==> src/rtl/rename_reg_file_mc.sv <==
// Architectural register file with per-register rename tags, multi-lane commit,
// same-cycle commit-to-read bypass and mispredict flush of all renames.
module rename_reg_file_mc #(
    parameter int XLEN         = 32,
    parameter int REG_NUM      = 32,
    parameter int ROB_W        = 4,
    parameter int COMMIT_LANES = 2,
    localparam int RI_W        = $clog2(REG_NUM)
) (
    input  logic                         clk,
    input  logic                         rst,
    input  logic                         rdy,
    input  logic                         jump_wrong,
    input  logic                         dec_valid,
    input  logic [RI_W-1:0]              dec_rs1_idx,
    input  logic [RI_W-1:0]              dec_rs2_idx,
    input  logic                         dec_need_rs1,
    input  logic                         dec_need_rs2,
    input  logic [RI_W-1:0]              dec_rd_idx,
    input  logic                         dec_has_rd,
    input  logic [ROB_W-1:0]             dec_rob_tag,
    output logic                         rsp_valid,
    output logic [XLEN-1:0]              rsp_rs1_value,
    output logic                         rsp_rs1_busy,
    output logic [ROB_W-1:0]             rsp_rs1_tag,
    output logic [XLEN-1:0]              rsp_rs2_value,
    output logic                         rsp_rs2_busy,
    output logic [ROB_W-1:0]             rsp_rs2_tag,
    input  logic [COMMIT_LANES-1:0]      cm_en,
    input  logic [COMMIT_LANES*RI_W-1:0] cm_idx,
    input  logic [COMMIT_LANES*ROB_W-1:0] cm_tag,
    input  logic [COMMIT_LANES*XLEN-1:0] cm_value
);

    typedef struct packed {
        logic [XLEN-1:0]  value;
        logic             busy;
        logic [ROB_W-1:0] tag;
    } opnd_t;

    logic [REG_NUM-1:0][XLEN-1:0]  val_q, val_n;
    logic [REG_NUM-1:0]            busy_q, busy_n;
    logic [REG_NUM-1:0][ROB_W-1:0] tag_q, tag_n;

    logic  accept;
    opnd_t rs1_op, rs2_op;
    opnd_t rs1_p1, rs2_p1;
    logic  vld_p1;
    logic [RI_W-1:0]  ci;
    logic [ROB_W-1:0] ct;

    assign accept = dec_valid & ~jump_wrong;

    // Lookup against pre-update state; a committing producer whose tag still
    // owns the register forwards its value, highest lane last so it wins.
    function automatic opnd_t lookup(
        input logic [RI_W-1:0]               idx,
        input logic                          need,
        input logic [REG_NUM-1:0][XLEN-1:0]  vals,
        input logic [REG_NUM-1:0]            busys,
        input logic [REG_NUM-1:0][ROB_W-1:0] tags,
        input logic [COMMIT_LANES-1:0]       en,
        input logic [COMMIT_LANES*RI_W-1:0]  cidx,
        input logic [COMMIT_LANES*ROB_W-1:0] ctag,
        input logic [COMMIT_LANES*XLEN-1:0]  cval
    );
        opnd_t r;
        r.value = vals[idx];
        r.busy  = 1'b0;
        r.tag   = '0;
        if (need) begin
            if (idx == '0) begin
                r.value = '0;
            end else begin
                r.busy = busys[idx];
                r.tag  = busys[idx] ? tags[idx] : '0;
                for (int k = 0; k < COMMIT_LANES; k++) begin
                    if (en[k] && cidx[k*RI_W +: RI_W] == idx && busys[idx] &&
                        ctag[k*ROB_W +: ROB_W] == tags[idx]) begin
                        r.value = cval[k*XLEN +: XLEN];
                        r.busy  = 1'b0;
                        r.tag   = '0;
                    end
                end
            end
        end
        return r;
    endfunction

    always_comb begin
        rs1_op = lookup(dec_rs1_idx, dec_need_rs1, val_q, busy_q, tag_q,
                        cm_en, cm_idx, cm_tag, cm_value);
        rs2_op = lookup(dec_rs2_idx, dec_need_rs2, val_q, busy_q, tag_q,
                        cm_en, cm_idx, cm_tag, cm_value);
    end

    // Next state: commits first, then flush or rename override the busy/tag view.
    always_comb begin
        val_n  = val_q;
        busy_n = busy_q;
        tag_n  = tag_q;
        ci     = '0;
        ct     = '0;
        for (int k = 0; k < COMMIT_LANES; k++) begin
            ci = cm_idx[k*RI_W +: RI_W];
            ct = cm_tag[k*ROB_W +: ROB_W];
            if (cm_en[k] && ci != '0) begin
                val_n[ci] = cm_value[k*XLEN +: XLEN];
                if (busy_q[ci] && tag_q[ci] == ct) begin
                    busy_n[ci] = 1'b0;
                    tag_n[ci]  = '0;
                end
            end
        end
        if (jump_wrong) begin
            busy_n = '0;
            tag_n  = '0;
        end else if (accept && dec_has_rd && dec_rd_idx != '0) begin
            busy_n[dec_rd_idx] = 1'b1;
            tag_n[dec_rd_idx]  = dec_rob_tag;
        end
    end

    // ---- stage p1: state update and registered response ----
    always_ff @(posedge clk or negedge rst) begin
        if (!rst) begin
            val_q  <= '0;
            busy_q <= '0;
            tag_q  <= '0;
            vld_p1 <= 1'b0;
            rs1_p1 <= '0;
            rs2_p1 <= '0;
        end else if (rdy) begin
            val_q  <= val_n;
            busy_q <= busy_n;
            tag_q  <= tag_n;
            vld_p1 <= accept;
            if (accept) begin
                rs1_p1 <= rs1_op;
                rs2_p1 <= rs2_op;
            end
        end
    end

    assign rsp_valid     = vld_p1;
    assign rsp_rs1_value = rs1_p1.value;
    assign rsp_rs1_busy  = rs1_p1.busy;
    assign rsp_rs1_tag   = rs1_p1.tag;
    assign rsp_rs2_value = rs2_p1.value;
    assign rsp_rs2_busy  = rs2_p1.busy;
    assign rsp_rs2_tag   = rs2_p1.tag;

endmodule

==> config.mk <==
export PLATFORM = ihp-sg13g2
export DESIGN_NAME = rename_reg_file_mc
export DESIGN_NICKNAME = d
export VERILOG_FILES = /design/src/rtl/rename_reg_file_mc.sv
export SDC_FILE = /design/constraint.sdc
export NUM_CORES = 2
export LEC_CHECK = 0
export CORE_MARGIN = 20
export CORE_UTILIZATION = 57
export DETAILED_ROUTE_END_ITERATION = 6
export DONT_BUFFER_PORTS = 1
export GPL_ROUTABILITY_DRIVEN = 0
export GPL_TIMING_DRIVEN = 0
export PLACE_DENSITY = 0.84
export RECOVER_POWER = 100
export SYNTH_ARGS = -nofsm -noshare
export SYNTH_HDL_FRONTEND = slang
export SYNTH_SLANG_ARGS = --single-unit
==> constraint.sdc <==
create_clock -name clk -period 2.15 [get_ports clk]
set_input_delay 0.3225 -clock clk [delete_from_list [all_inputs] [get_ports clk]]
set_output_delay 0.3225 -clock clk [all_outputs]
set_load 0.02 [all_outputs]
[After elaboration in Yosys (flattened, before gate mapping)]
Cells that the tools add are included.
Widths: inputs -> output; s select.
Storage, ports and cells
  bits in registers: 1259
  bits of input ports: 111
  output and inout port bits: 75
  logic and storage cells: 193
Operators by class
  $lt $le $gt $ge: 8
  eq/ne operators: 10
  muxes and demuxes: 65
  bitwise gates (word level): 11
  reduce and logical (&&, ||, !) cells: 27
Operators with widths (count)
  $bwmux 1024: 2
  $mux 1024: 2
  $mux 128: 6
  $mux 32: 12
  $bmux 32 s5: 2
  $demux 32 s5: 2
  $and 128x128->128: 2
  $not 128->128: 2
  $mux 37: 6
  $bwmux 128: 1
  $bmux 4 s5: 4
  $and 32x32->32: 2
  $not 32->32: 2
  $demux 4 s5: 3
  $mux 4: 9
  $or 32x32->32: 1
  $lt 5x6->1 const B: 5
  $eq 4x4->1: 6
  $logic_and 1x1->1: 21
  $bmux 1 s5: 4
  $eq 5x5->1: 4
  $demux 1 s5: 3
  $ge 5x1->1 const B: 3
  $reduce_bool 5->1: 3
  other kinds (6): 14

[Logic depth before layout (Yosys ltp)]
  word-level depth: 14
  depth in mapped cells: 17
  mapped depth without buffers: 9

[Least setup slack after synthesis]
Ideal clock, no wire load.
  kind: input port to flip-flop
  start point: input dec_rs2_idx[0]
  end point: register rs2_p1, in the netlist rsp_rs2_value[19]
  setup time: 0.136 ns
  arrival time: 1.873 ns
  required time: 2.014 ns
  slack: 0.141 ns
  cell stages on the path: 16
  path buffers: 8
  cell sequence: buf_16 > buf_16 > buf_8 > mux4_1 > a22oi_1 > o21ai_1 > buf_1 > or3_1 > a22oi_1 > buf_2 > buf_8 > nand3b_1 > buf_8 > buf_16 > a221oi_1 > a221oi_1
Between the ends
  cells in the longest elaborated chain, start to end: 8
  elaborated cells between the ends (all ways): 21
  those cells by class: eq/ne: 4; mux: 10; reduce/logical: 7
RTL lines
  start: declaration: line 16  | input logic [RI_W-1:0] dec_rs2_idx,
  $bmux 4 s5 (tied with other cells): line 79  | ctag[k*ROB_W +: ROB_W] == tags[idx]) begin
  $mux 4 (not written as such) (tied with other cells): line 79
  $eq 4x4->1 or $logic_and 1x1->1 (tied branches): line 79, 78
  $logic_and 1x1->1: line 78  | if (en[k] && cidx[k*RI_W +: RI_W] == idx && busys[idx] &&
  $mux 37 (2 in series): line 78
  $mux 32: line 72  | if (idx == '0) begin
  $mux 37 *: line 71  | if (need) begin
  end signal: assignment: line 140  | rs2_p1 <= rs2_op;
  end: declaration: line 47  | opnd_t rs1_p1, rs2_p1;
Mark *: on every way between the ends. The rest lies on a longest branch, timed or not. The select of a mux whose other input is x is not followed.
A chain may end at the register's enable or synchronous reset.

[Final worst setup path]
  start point: input dec_rs2_idx[4]
  end point: register rs2_p1, in the netlist rsp_rs2_value[12]
Same word-level chain as after synthesis.

==> metrics <==
outcome=finished, violations left; violated checks=DRC, fanout limit, setup timing; Setup WS post-layout=-0.767 ns; CTS Buffer Depth=4; R2R depth=16; Synth top cells by count=a22oi_1 (1,238), dfrbpq_1 (1,227), inv_1 (1,077); capturing point of the worst reg2reg path=rsp_rs2_value[20]; CTS tree=done; clock share of power=0.288; Via density=between 9 and 10; clock sink total=between 1,000 and 1,500; syn_nets=~10,000; synthesized instance count=between 9,000 and 10,000; detailed placement HPWL=between 500 and 600 mm; htree depth=5; Final period util=1.36; # fillers=approximately 11,000; gr usage total=0.286; yosys warns=1; largest net degree at the start of global routing=about 270; Final min period=about 2.9 ns; core footprint=between 200,000 and 300,000 um2; Internal Pwr Total=between 50 and 60 mW; combinational power share=0.184; First-pass DRT Iterations=7; share of layout cells above drive strength 1=0.124; CP Launch Type=input pin; ys flop type=dfrbpq_1; RSZ-0062 raised after global routing=true; HP Class=input pin to asynchronous set/reset pin; CP endpoint kind=flop; area grow syn2layout=15.2%; crit path from=dec_rs2_idx[4]; Slew headroom=0.339; Power Density=around 430 nW/um2; Yosys cell types=38; initial DRC count=about 25,000; final instance area=178,000 um2; Max Clock Freq=approximately 0.34 GHz; Post-DRT Antenna Nets=0; sw power=about 20 mW; register area share after synthesis=0.389; final hold vios=0; Setup Total Neg Slack=-498.96 ns; final core utilization=0.661; Slew Viols, Final=0; R2R Setup Slk=-0.61 ns; Seq cells post-synth=1,227; nets@finish=roughly 11,000; cts bufs inserted=~200; total routed wirelength=between 700 and 800 mm; initial antenna violation count=4; # rows=137; Reg power frac=0.527; CTS clk-pin slew, worst paths=approximately 0.03 ns; worst-margin pin slew=about 1.7 ns; Die Footprint=315,000 um2; max-fanout violation count=4; Leak=approximately 7300 nW; # DRC=between 800 and 900; routed wl Metal3=roughly 260 mm; # setup viols final=around 1,400; num ports=186; n_taps=0; wl on Metal2=about 210 mm; Hold WS=0.0549 ns; Sw Share=0.258; port bufs=0; top post-synthesis cells by area=dfrbpq_1 (39%), mux4_1 (14%), a22oi_1 (8.7%); Area after DPL=around 160,000 um2; Initial Util=0.574; clock skew=~0.056 ns; cell taking the most area after synthesis=dfrbpq_1; Avg Synthesized Cell Area=about 16 um2; worst skew pair latency=just under 0.5 ns; Post-Syn Area=155,000 um2; hold_buf cts=0; uppermost layer routed=Metal5; R2R Path Start=tag_q[46]; top-count cell post-synth=a22oi_1; grt ovf=0; crit path max fanout=8; Chip Width=between 500 and 600 um; Die Y=about 560 um; CP Class=input pin to flop; MaxCap Viol Count=0; DR WL Metal4=between 150 and 200 mm; wire length per cell=slightly below 70 um; Req. time, crit path=2.51 ns; Peak VDD IR=approximately 0.011 V; first-pass GRT wire length=947 mm; top-area cell type share of the netlist area=0.389; Arr. time, crit path=around 3.3 ns; worst setup path end=rsp_rs2_value[12]; Clock Tree Root=buf_16; vias in the first global route=89,800; DR vias=~110k
[what timing repair did]
action / 4_1_cts / 5_1_grt
pin swaps: 102 / 58
setup endpoints to repair: 1850 / 874
setup buffers: 70 / 18
gates cloned: 5 / 0
resized for setup: 862 / 211
[state kept, by name, summed over array words and instances, names as in the netlist]
| signal | count |
|---|---|
| rsp_rs2_value | 32 |
| rsp_rs1_value | 32 |
| rsp_rs2_tag | 4 |
| rsp_rs1_tag | 4 |
| val_q | 992 |
| rsp_valid | 1 |
| rsp_rs2_busy | 1 |
| tag_q | 128 |
| busy_q | 32 |
| rsp_rs1_busy | 1 |
[stage by stage]
stage	instances	power [mW]	setup WS, ns
floorplan	9649	46.2	0.141
global placement	9649	51.1	-3.53
detailed placement	10600	52.1	-4.25
CTS	10800	73.8	-0.354
global route	11000	76.2	-0.557
finish	11000	76.4	-0.767
[how the worst min path moves through the flow]
stage,endpoint,startpoint,cells past startpoint
after global placement,val_q[337],val_q[337],2
final,tag_q[2],rst,0
after CTS,val_q[58],cm_value[58],5
after floorplan,val_q[235],val_q[235],2
after global routing,val_q[925],cm_value[29],5
after detailed placement,val_q[658],val_q[658],2
[area by class of cell]
class | instances | area, um2 | area share
multi-input combinational | 5934 | 75700 | 0.425
sequential | 1227 | 60200 | 0.338
buffer | 1315 | 13900 | 0.0777
timing repair buffer | 1255 | 13000 | 0.0730
clock buffer | 209 | 9480 | 0.0532
inverter | 1081 | 5930 | 0.0332
antenna | 11 | 59.9 | 0.000336
clock inverter | 2 | 16.3 | 0.0000916
[kinds of logic after synthesis]
kind of cell,after synthesis,synth area share
flops,1227,0.389
mux,852,0.175
xor+xnor,36,0.00338
simple gates,2040,0.111
compound gates,3006,0.199
buf+inv,2488,0.124
[placed cells by master (no fill, tap or decap), types with 278 or more instances in the layout]
cell type / instances
a21oi_1: 661
inv_1: 1073
buf_1: 1550
a22oi_1: 1238
nand2_1: 818
buf_16: 278
buf_2: 552
mux4_1: 578
nor2b_1: 589
dfrbpq_1: 1172
o21ai_1: 809
[critical path: stages]
cell	delay, ns
buf_2	0.12
buf_8	0.10
buf_2	0.16
buf_2	0.18
buf_2	0.22
buf_1	0.27
buf_1	0.40
buf_1	0.32
buf_1	0.33
o21ai_1	0.13
a221oi_1	0.36
o21ai_1	0.19
nand4_1	0.07
[layer usage]
layer,track usage,up-vias
Metal5,0.0904,-
Metal4,0.167,7093
Metal3,0.411,17200
Metal2,0.490,46200
Metal1,-,38200
[power by group through the flow]
stage / sequential, mW / clock (mW) / combinational [mW]
2_1_floorplan: 38.4 / 0 / 7.74
3_3_place_gp: 40.2 / 0 / 10.9
3_5_place_dp: 39.8 / 0 / 12.3
4_1_cts: 39.8 / 21.4 / 12.6
5_1_grt: 40.2 / 22.2 / 13.7
6_report: 40.3 / 22.0 / 14.1
(Power assumes the default switching activity.)
